## src/rtl/regfile_write_arbiter.sv

```systemverilog
// Owns the register file's single write port. It runs a clear sequence after reset or on request,
// then arbitrates round-robin between core writeback (A) and the debug/loader port (B).
module regfile_write_arbiter #(
  parameter int unsigned NUM_REGS           = 16,
  parameter logic [15:0] INIT_VALUE         = 16'h0000,
  parameter bit          ZERO_REG_HARDWIRED = 1'b1
) (
  input  logic        clk,
  input  logic        rst,
  input  logic        InitStart,
  input  logic        A_Valid,
  input  logic [3:0]  A_Reg,
  input  logic [15:0] A_Data,
  output logic        A_Ready,
  input  logic        B_Valid,
  input  logic [3:0]  B_Reg,
  input  logic [15:0] B_Data,
  output logic        B_Ready,
  output logic [3:0]  WriteRegister,
  output logic [15:0] WriteData,
  output logic        RegWrite,
  output logic        Busy
);

  typedef enum logic {
    ST_INIT = 1'b0,
    ST_RUN  = 1'b1
  } state_e;

  localparam logic [3:0] LAST_CNT = 4'(NUM_REGS - 1);

  state_e      state_q, state_d;
  logic [3:0]  cnt_q, cnt_d;
  logic        ptr_q, ptr_d;     // 0: A has priority on a tie, 1: B
  logic [3:0]  wreg_q, wreg_d;
  logic [15:0] wdata_q, wdata_d;
  logic        we_q, we_d;

  logic        run_open;
  logic        grant_a;
  logic        grant_b;
  logic [3:0]  sel_reg;
  logic [15:0] sel_data;
  logic        sel_dropped;

  always_comb begin
    run_open    = (state_q == ST_RUN) && !InitStart;
    grant_a     = run_open && A_Valid && (!B_Valid || !ptr_q);
    grant_b     = run_open && B_Valid && (!A_Valid ||  ptr_q);
    sel_reg     = grant_b ? B_Reg  : A_Reg;
    sel_data    = grant_b ? B_Data : A_Data;
    sel_dropped = ZERO_REG_HARDWIRED && (sel_reg == 4'd0);

    state_d = state_q;
    cnt_d   = cnt_q;
    ptr_d   = ptr_q;
    wreg_d  = wreg_q;
    wdata_d = wdata_q;
    we_d    = 1'b0;

    if (InitStart) begin
      state_d = ST_INIT;
      cnt_d   = 4'd0;
    end else if (state_q == ST_INIT) begin
      // Init writes bypass the register-0 drop rule so r0 is cleared as well.
      we_d    = 1'b1;
      wreg_d  = cnt_q;
      wdata_d = INIT_VALUE;
      if (cnt_q == LAST_CNT) begin
        state_d = ST_RUN;
        cnt_d   = 4'd0;
      end else begin
        cnt_d = cnt_q + 4'd1;
      end
    end else if (grant_a || grant_b) begin
      // A dropped write to r0 still counts as a grant for fairness.
      ptr_d = grant_a;
      if (!sel_dropped) begin
        we_d    = 1'b1;
        wreg_d  = sel_reg;
        wdata_d = sel_data;
      end
    end
  end

  always_ff @(posedge clk or posedge rst) begin
    if (rst) begin
      state_q <= ST_INIT;
      cnt_q   <= 4'd0;
      ptr_q   <= 1'b0;
      wreg_q  <= 4'd0;
      wdata_q <= 16'd0;
      we_q    <= 1'b0;
    end else begin
      state_q <= state_d;
      cnt_q   <= cnt_d;
      ptr_q   <= ptr_d;
      wreg_q  <= wreg_d;
      wdata_q <= wdata_d;
      we_q    <= we_d;
    end
  end

  assign A_Ready       = grant_a;
  assign B_Ready       = grant_b;
  assign WriteRegister = wreg_q;
  assign WriteData     = wdata_q;
  assign RegWrite      = we_q;
  assign Busy          = (state_q == ST_INIT);

endmodule

```

## config.mk

```make
export PLATFORM = ihp-sg13g2
export DESIGN_NAME = regfile_write_arbiter
export DESIGN_NICKNAME = d
export VERILOG_FILES = /design/src/rtl/regfile_write_arbiter.sv
export SDC_FILE = /design/constraint.sdc
export NUM_CORES = 1
export LEC_CHECK = 0
export BUFFER_PORTS_ARGS = -buffer_cell sg13g2_buf_2
export CAP_MARGIN = 20
export CORE_UTILIZATION = 30
export CTS_BUF_LIST = sg13g2_buf_8
export DETAILED_ROUTE_END_ITERATION = 6
export PLACE_DENSITY = 0.5
export SYNTH_ARGS = -nofsm -noshare
export SYNTH_HDL_FRONTEND = slang
export SYNTH_SLANG_ARGS = --single-unit
```

## constraint.sdc

```tcl
create_clock -name clk -period 3.2 [get_ports clk]
set_input_delay 0.32 -clock clk [delete_from_list [all_inputs] [get_ports clk]]
set_output_delay 0.32 -clock clk [all_outputs]
set_load 0.05 [all_outputs]
```

==> results of run 1 <==
[per-layer routing]
metal | up-vias | share of wire | GRT usage
Metal5 | - | 0 | 0
Metal4 | 0 | 0.011 | 0
Metal3 | 9 | 0.39 | 0.0737
Metal2 | 498 | 0.59 | 0.134
Metal1 | 639 | - | -
[placed cells by master (no fill, tap or decap), drive strengths merged]
cell,Yosys,routed
a221oi,5,5
nor3,1,1
o21ai,1,1
a21oi,2,2
nand2,1,1
mux2,36,36
dfrbpq,27,27
xnor2,3,3
nand3b,2,2
nor2b,1,1
nand3,1,1
and2,16,16
nor4,4,4
nor2,10,10
or2,1,1
inv,8,9
or4,2,2
buf,8,86
nand4,2,2
[worst reg2reg max path, stage by stage, from the launching register on]
cell	delay, ns
dfrbpq_1	0.21
nand3b_1	0.13
or2_1	0.25
inv_2	0.06
a221oi_1	0.35
buf_1	0.25
buf_1	0.20
mux2_1	0.20
[area by class of cell]
type	instances	share of cell area
flip-flops and latches	27	0.391
inverters	8	0.0134
clock inverters	1	0.00161
clock buffers	5	0.0349
repair buffers	81	0.210
multi-input cells	88	0.349
[final timing paths]
| check | end | cells after the start | startpoint | slack (ns) |
|---|---|---|---|---|
| worst max-delay path | WriteData[5] | 8 | InitStart | 1.35 |
| worst min-delay path | WriteRegister[0] | 1 | WriteRegister[0] | 0.32 |
| worst max register to register | WriteData[5] | 7 | state_q | 1.43 |
| worst min register to register | WriteRegister[0] | 1 | WriteRegister[0] | 0.32 |
| max in group asynchronous | WriteData[15] | 3 | rst | 2.41 |
| min in group asynchronous | WriteData[4] | 2 | rst | 0.49 |
[logic make-up (layout without fill, tap and decap cells)]
group,after synthesis,after routing,synth area share
buffers and inverters,16,95,0.0528
XOR/XNOR,3,3,0.0165
flip-flops,27,27,0.500
AO/OA/AOI/OAI,8,8,0.0377
multiplexers,36,36,0.247
AND/OR/NAND/NOR,41,41,0.146
[registers in the layout, indices dropped and copies added, names as in the netlist]
| register | count |
|---|---|
| WriteData | 16 |
| WriteRegister | 4 |
| cnt_q | 4 |
| RegWrite | 1 |
| ptr_q | 1 |
| state_q | 1 |
[where the power goes]
group / internal (W) / switching (W)
clock: 0.000116 / 0.0000759
combinational: 0.0000287 / 0.0000282
sequential: 0.000467 / 0.00000403
total: 0.000612 / 0.000108
[per-stage QoR]
stage               setup slack (ns)  instances
floorplan                       1.67        131
global placement                1.29        204
detailed placement              1.17        204
CTS                             1.33        210
global route                    1.23        210
finish                          1.35        210
==> impl_metrics.csv, run 1 <==
group,metric,value,unit
detailed_routing,avgViaCountPerCell,5.46,
clock_tree,cts_sinks,27,
die,rows,24,
cells_and_area,diodes,0,
global_route,antenna_found_initial,0,
timing,clock.fmax,539,MHz
worst_setup_path,endpoint_kind,"flop",
cells_and_area,final_util,0.399,
flow_run,drv_cap,0,
worst_setup_path,cp.arrival,1.88,ns
place,hpwlAfterDp,5100,um
cells_and_area,layout-drive-gt1-share,0.357,
clock_tree,cts_buffers,5,
detailed_routing,drtIter0Drc,31,
clock_tree,tritoncts,"built",
worst_setup_path,crit_chain,"buf_2, nand3b_1, or2_1, inv_2, a221oi_1, buf_1, buf_1, mux2_1",
clock_tree,postCtsSetupBuffers,0,
die,initial_utilization,0.311,
detailed_routing,wl_per_cell,28.4,um
pwr,p_leak,336,nW
worst_setup_path,crit_path_max_incr_delay,0.35,ns
logic_synthesis,ys_seq_area_frac,0.500,
logic_synthesis,yosys_warnings,1,
worst_setup_path,path_buf_inv,4,
pwr,irDropWorstVdd,1400,uV
cells_and_area,syn_to_final_growth,28.0,%
worst_setup_path,critPathSlowestCell,"a221oi_1",
detailed_routing,post-route-drc-count,0,
detailed_routing,wl_metal3,2350,um
status,status,"completed",
logic_synthesis,synthCells,131,
logic_synthesis,synth_area_leader_cell,"dfrbpq_1",
global_route,grt.total_usage,0.0502,
timing,tightest_slew,0.403,ns
die,die_h,129,um
clock_tree,clock_latency,0.14,ns
detailed_routing,dr_total_vias,1146,
clock_tree,clock-root-buffer,"buf_8",
logic_synthesis,syn_avg_cell_area,20.2,um2
detailed_routing,final_antenna_net_count,0,
logic_synthesis,synth-seq-cells,27,
place,place_area,3260,um2
logic_synthesis,syn_area,2640,um2
detailed_routing,wl,5970,um
hold_path,min_path_type,"flop to flop",
worst_setup_path,critPathLaunchType,"input pin",
place,io_buffers,68,
cells_and_area,final_cell_area,3380,um2
detailed_routing,first_pass_iters,4,
clock_tree,cts_resized,0,
cells_and_area,multiInputGateArea,1180,um2
cells_and_area,n_fill_cell,543,
worst_setup_path,critPathMaxFanout,8,
logic_synthesis,synth_nets,176,
global_route,grt_max_degree,9,
timing,fin_tns_setup,0,ns
global_route,overflow,0,
clock_tree,holdBufCountCts,0,
logic_synthesis,yosysUniqueCellTypes,22,
timing,clock_skew,0.00174,ns
worst_setup_path,crit_family,"buffers and inverters",
timing,fin_crit,1.85,ns
die,die_x,129,um
timing,period_share,0.580,
logic_synthesis,ys.flop_type,"dfrbpq_1",
timing,slew_headroom,0.839,
pwr,total_power,0.000721,W
global_route,grt_pass1_wl,8930,um
logic_synthesis,synth_common_cells,"mux2_1, dfrbpq_1, and2_1, nor2_1, inv_1",
timing,holdWs,0.315,ns
logic_synthesis,synth.most_common_cell,"mux2_1",
die,core,8490,um2
cells_and_area,seq_area,1320,um2
cells_and_area,nets,256,
die,die_area,16600,um2
global_route,grt_pass1_vias,1289,
timing,maxSlewViolCount,0,
place,place_congestion,0.510,
die,pin_count,69,
pwr,power.density,213,nW/um2
die,tap-cell-count,0,
timing,setup_viol,0,
worst_setup_path,crit_type,"input pin to flop",
timing,rsz0062_at_grt,"no",
worst_setup_path,critical_path.most_common_cell,"buf_1",
clock_tree,clkTransAtPathRegs,0.03,ns
timing,finalHoldViolCount,0,
detailed_routing,wl_metal4,65,um
detailed_routing,wl_metal2,3550,um
logic_synthesis,ys_top_cells_by_area,"dfrbpq_1, mux2_1, and2_1",
clock_tree,clockBufferDepth,2,
worst_setup_path,required,3.22,ns
clock_tree,h-tree-depth,2,
logic_synthesis,synth_top_area_frac,0.500,
timing,drv_fanout,0,
No activity file was read; power rests on OpenSTA's default activity.
==> run 2, diff against run 1 <==
--- a/config.mk
+++ b/config.mk
@@ -10,7 +10,7 @@
 export CORE_UTILIZATION = 30
 export CTS_BUF_LIST = sg13g2_buf_8
 export DETAILED_ROUTE_END_ITERATION = 6
-export PLACE_DENSITY = 0.5
+export PLACE_DENSITY = 0.52
 export SYNTH_ARGS = -nofsm -noshare
 export SYNTH_HDL_FRONTEND = slang
 export SYNTH_SLANG_ARGS = --single-unit
==> constraint.sdc (replaced) <==
create_clock -name clk -period 1.6 [get_ports clk]
set_input_delay 0.16 -clock clk [delete_from_list [all_inputs] [get_ports clk]]
set_output_delay 0.16 -clock clk [all_outputs]
set_load 0.05 [all_outputs]
==> run 2 against run 1 <==
  * First-iteration DRC count up 68%
  * Setup slack worse by 1.1 ns
  * Total power increased by 100%
  * Clock skew decreased by 0.00064 ns
  * Non-clock buffer count up 4
  * Clock power increased by 100%
  * Critical path type is now flop to flop
  * Critical endpoint is now WriteData[6]
  * Largest cell class unchanged
==> impl_metrics.csv, run 2 (synthesized netlist as in run 1, its figures left out) <==
group,metric,value,unit
detailed_routing,wl_metal3,2330,um
cells_and_area,multiInputGateArea,1180,um2
timing,finalHoldViolCount,0,
clock_tree,cts_buffers,5,
status,status,"completed",
global_route,metal4_usage,0,
timing,setup_viol,0,
timing,clock.fmax,725,MHz
timing,clock_skew,0.00111,ns
worst_setup_path,required,1.63,ns
global_route,grt_max_degree,9,
cells_and_area,n_fill_cell,537,
worst_setup_path,reg2reg_from,"ptr_q",
detailed_routing,wl_metal2,3860,um
pwr,irDropWorstVdd,2590,uV
hold_path,min_to,"state_q",
pwr,p_leak,336,nW
global_route,grt_pass1_wl,9190,um
worst_setup_path,endpoint_kind,"flop",
die,tap-cell-count,0,
global_route,grt_use_metal2,0.149,
die,die_x,129,um
clock_tree,postCtsSetupBuffers,0,
timing,slew_headroom,0.848,
place,io_buffers,68,
global_route,use_metal3,0.0664,
worst_setup_path,critPathLaunchType,"flop",
clock_tree,tritoncts,"built",
detailed_routing,final_antenna_net_count,0,
cells_and_area,layout-drive-gt1-share,0.355,
detailed_routing,wl_metal4,16,um
pwr,power.density,425,nW/um2
pwr,switching_share,0.155,
detailed_routing,wl_per_cell,29.0,um
timing,fin_tns_setup,0,ns
die,die_h,129,um
detailed_routing,post-route-drc-count,0,
cells_and_area,final_common_cell,"buf_2",
hold_path,hold_depth,2,
global_route,overflow,0,
global_route,antenna_found_initial,0,
detailed_routing,dr_total_vias,1202,
global_route,grt_pass1_vias,1313,
worst_setup_path,rr_worst_depth,6,
hold_path,min_from,"InitStart",
pwr,cellInternalPower,0.00123,W
timing,period_share,0.862,
cells_and_area,final_util,0.402,
worst_setup_path,crit_type,"flop to flop",
worst_setup_path,r2r_slack,0.22,ns
timing,rsz0062_at_grt,"no",
cells_and_area,layout_common_cells,"buf_2, mux2_1, dfrbpq_1, and2_1, buf_1",
timing,maxSlewViolCount,0,
flow_run,drv_cap,0,
detailed_routing,drtIter0Drc,52,
worst_setup_path,critPathMaxFanout,6,
timing,drv_fanout,0,
detailed_routing,first_pass_iters,4,
die,rows,24,
worst_setup_path,cp.arrival,1.40,ns
clock_tree,cts_sinks,27,
die,pin_count,69,
die,die_area,16600,um2
detailed_routing,wl,6200,um
cells_and_area,largest_reg_flops,16,
hold_path,min_path_type,"input pin to flop",
global_route,grt.total_usage,0.0512,
timing,tightest_slew,0.382,ns
cells_and_area,diodes,0,
pwr,comb_power_share,0.080,
place,hpwlAfterDp,5290,um
pwr,p_clk_frac,0.270,
detailed_routing,avgViaCountPerCell,5.62,
worst_setup_path,reg2reg_to,"WriteData[6]",
clock_tree,clock_latency,0.14,ns
cells_and_area,seq_area,1320,um2
die,core,8490,um2
pwr,p_seq_frac,0.650,
place,place_congestion,0.512,
die,initial_utilization,0.311,
cells_and_area,nets,260,
cells_and_area,syn_to_final_growth,29.2,%
timing,fin_crit,1.38,ns
global_route,busiest_layer,"Metal2",
clock_tree,clockBufferDepth,2,
pwr,power_switching,0.000225,W
clock_tree,holdBufCountCts,0,
clock_tree,cts_resized,0,
clock_tree,clock-root-buffer,"buf_8",
clock_tree,h-tree-depth,2,
clock_tree,clkTransAtPathRegs,0.03,ns
==> run 2: routing by layer <==
layer / up-vias / part of all wire
Metal5: - / 0
Metal4: 0 / 0.0026
Metal3: 4 / 0.38
Metal2: 547 / 0.62
Metal1: 651 / -
==> run 2: through the flow <==
step                power [W]  hold WS, ns  area (um2)  worst slack [ns]  std cells
finish                0.00145        0.194        3410             0.221        214
global route          0.00149        0.197        3410             0.110        214
CTS                   0.00146        0.185        3410             0.215        214
detailed placement    0.00107        0.309        3290             0.158        208
global placement      0.00107        0.310        3290             0.217        208
floorplan             0.00101        0.213        2640             0.224        131
==> run 2: area by class of cell <==
class	instances	area share
multi-input combinational	88	0.346
timing repair buffer	85	0.217
clock buffer	5	0.0345
sequential	27	0.387
clock inverter	1	0.00159
inverter	8	0.0133
==> run 2: worst max path at each step <==
stage                  from             to  cells past startpoint
floorplan           state_q  WriteData[10]                      5
global placement    A_Valid   WriteData[7]                      7
detailed placement  A_Valid   WriteData[6]                      7
CTS                   ptr_q   WriteData[6]                      6
global route          ptr_q   WriteData[6]                      6
finish                ptr_q   WriteData[6]                      6
==> run 2: power by group through the flow <==
| stage | sequential (W) | clock, W | combinational [W] |
|---|---|---|---|
| CTS | 0.000943 | 0.000402 | 0.000117 |
| global route | 0.000944 | 0.000424 | 0.000125 |
| finish | 0.000944 | 0.000392 | 0.000116 |
| global placement | 0.000952 | 0 | 0.000116 |
| floorplan | 0.000967 | 0 | 0.0000462 |
| detailed placement | 0.000952 | 0 | 0.000116 |
==> run 2: critical path, stage by stage, from the launching register on <==
cell and delay, ns:
dfrbpq_1 0.20, nor2b_2 0.11, or2_1 0.12, inv_2 0.03, a221oi_1 0.32, buf_1 0.26
mux2_1 0.20
==> run 3, diff against run 2 <==
==> constraint.sdc (replaced) <==
create_clock -name clk -period 1.25 [get_ports clk]
set_input_delay 0.125 -clock clk [delete_from_list [all_inputs] [get_ports clk]]
set_output_delay 0.125 -clock clk [all_outputs]
set_load 0.05 [all_outputs]
==> run 3 against run 2 <==
  * Sequential power up 28%
  * Combinational power up 34%
  * Utilization increased by 0.73 points
  * Register-to-register slack got worse by 0.11 ns
  * Sequential cell count stayed put
  * Non-clock buffer count unchanged
  * Maximum frequency up 21%
  * Final cell count up 0.93%
  * Clock skew grew 0.0027 ns
  * Critical path type unchanged
  * Largest cell class unchanged
  * Largest power group unchanged
==> impl_metrics.csv, run 3 (synthesized netlist as in run 1, its figures left out) <==
group,metric,value,unit
worst_setup_path,critPathLaunchType,"flop",
place,place_area,3340,um2
cells_and_area,diodes,0,
pwr,total_power,0.00188,W
timing,clock.fmax,876,MHz
place,dpl.cell_count,208,
timing,period_share,0.913,
cells_and_area,n_fill_cell,543,
detailed_routing,avgViaCountPerCell,5.46,
timing,setup_viol,0,
timing,drv_fanout,0,
timing,clock_skew,0.00382,ns
clock_tree,clockBufferDepth,2,
timing,fin_crit,1.14,ns
cells_and_area,final_common_cell,"buf_2",
worst_setup_path,critPathMaxFanout,8,
detailed_routing,dr_total_vias,1179,
worst_setup_path,endpoint_kind,"flop",
global_route,grt_pass1_wl,9320,um
clock_tree,holdBufCountCts,0,
pwr,power.density,541,nW/um2
worst_setup_path,crit_family,"buffers and inverters",
pwr,p_leak,334,nW
place,io_buffers,68,
worst_setup_path,required,1.27,ns
timing,finalHoldViolCount,0,
global_route,grt.total_usage,0.0522,
cells_and_area,syn_to_final_growth,31.5,%
detailed_routing,wl,6200,um
cells_and_area,final_util,0.409,
clock_tree,clkTransAtPathRegs,0.03,ns
detailed_routing,wl_per_cell,28.7,um
die,die_h,129,um
die,pin_count,69,
die,die_x,129,um
clock_tree,h-tree-depth,2,
timing,maxSlewViolCount,0,
cells_and_area,multiInputGateArea,1190,um2
timing,rsz0062_at_grt,"no",
hold_path,min_path_type,"input pin to flop",
flow_run,drv_cap,0,
die,die_area,16600,um2
worst_setup_path,path_buf_inv,3,
cells_and_area,seq_area,1320,um2
die,core,8490,um2
clock_tree,clock-root-buffer,"buf_8",
global_route,grt_max_degree,9,
worst_setup_path,critPathSlowestCell,"dfrbpq_2",
worst_setup_path,crit_type,"flop to flop",
worst_setup_path,cp.arrival,1.17,ns
cells_and_area,stdcell_count,216,
place,hpwlAfterDp,5220,um
timing,holdWs,0.152,ns
cells_and_area,layout_common_cells,"buf_2, mux2_1, dfrbpq_1, and2_1",
die,tap-cell-count,0,
detailed_routing,drtIter0Drc,73,
timing,tightest_slew,0.237,ns
worst_setup_path,crit_path_max_incr_delay,0.20,ns
pwr,irDropWorstVdd,2550,uV
global_route,overflow,0,
cells_and_area,largest_reg_flops,16,
worst_setup_path,crit_chain,"nor2b_2, or2_1, inv_4, a221oi_1, buf_2, buf_8, mux2_1",
clock_tree,tritoncts,"built",
clock_tree,cts_sinks,27,
global_route,antenna_found_initial,0,
cells_and_area,final_cell_area,3480,um2
place,place_congestion,0.510,
die,initial_utilization,0.311,
die,rows,24,
detailed_routing,final_antenna_net_count,0,
clock_tree,cts_buffers,5,
detailed_routing,post-route-drc-count,0,
clock_tree,clock_latency,0.14,ns
global_route,grt_pass1_vias,1317,
cells_and_area,layout-drive-gt1-share,0.389,
detailed_routing,first_pass_iters,4,
status,status,"completed",
cells_and_area,nets,260,
timing,slew_headroom,0.906,
-- run 3: cell count changes in the layout (fill, tap and decap cells not counted), sizes merged --
cell / delta
inv: +2
-- run 3: metal layers --
metal / up-vias / track usage / wire, um
Metal2: 521 / 0.142 / 3790
Metal4: 0 / 0 / 17
Metal5: - / 0 / 0
Metal1: 654 / - / -
Metal3: 4 / 0.0748 / 2390
-- run 3: path summary, 6_finish.rpt --
| check | start | end | slack, ns | cells past startpoint |
|---|---|---|---|---|
| hold reg to reg | WriteData[14] | WriteData[14] | 0.32 | 1 |
| setup reg to reg | ptr_q | WriteData[12] | 0.11 | 7 |
| min in group asynchronous | rst | WriteData[1] | 0.35 | 2 |
| max in group asynchronous | rst | WriteData[8] | 0.59 | 3 |
| setup / recovery | ptr_q | WriteData[12] | 0.11 | 7 |
| hold / removal | InitStart | cnt_q[3] | 0.15 | 2 |
-- run 3: cell type report --
class	instances	area share
Sequential cell	27	0.381
Multi-Input combinational cell	88	0.341
Inverter	8	0.0141
Clock inverter	3	0.00470
Clock buffer	5	0.0339
Timing Repair Buffer	85	0.225
-- run 3: metrics by stage --
| step | setup slack, ns | TNS, ns |
|---|---|---|
| floorplan | -0.00506 | -0.0841 |
| global placement | 0.0407 | 0 |
| detailed placement | 0.0261 | 0 |
| CTS | 0.0503 | 0 |
| global route | 0.0321 | 0 |
| finish | 0.109 | 0 |
-- run 3: report_power, final --
| group | switching [W] | total (W) | internal [W] |
|---|---|---|---|
| registers | 0.0000121 | 0.00121 | 0.00120 |
| logic | 0.0000746 | 0.000155 | 0.0000799 |
| clock network | 0.000213 | 0.000516 | 0.000303 |
| total | 0.000299 | 0.00188 | 0.00158 |
-- run 3: repair_timing --
action / CTS / global route
setup buffers: 0 / 0
gates resized for setup: 0 / 2
setup endpoints to repair: 0 / 15
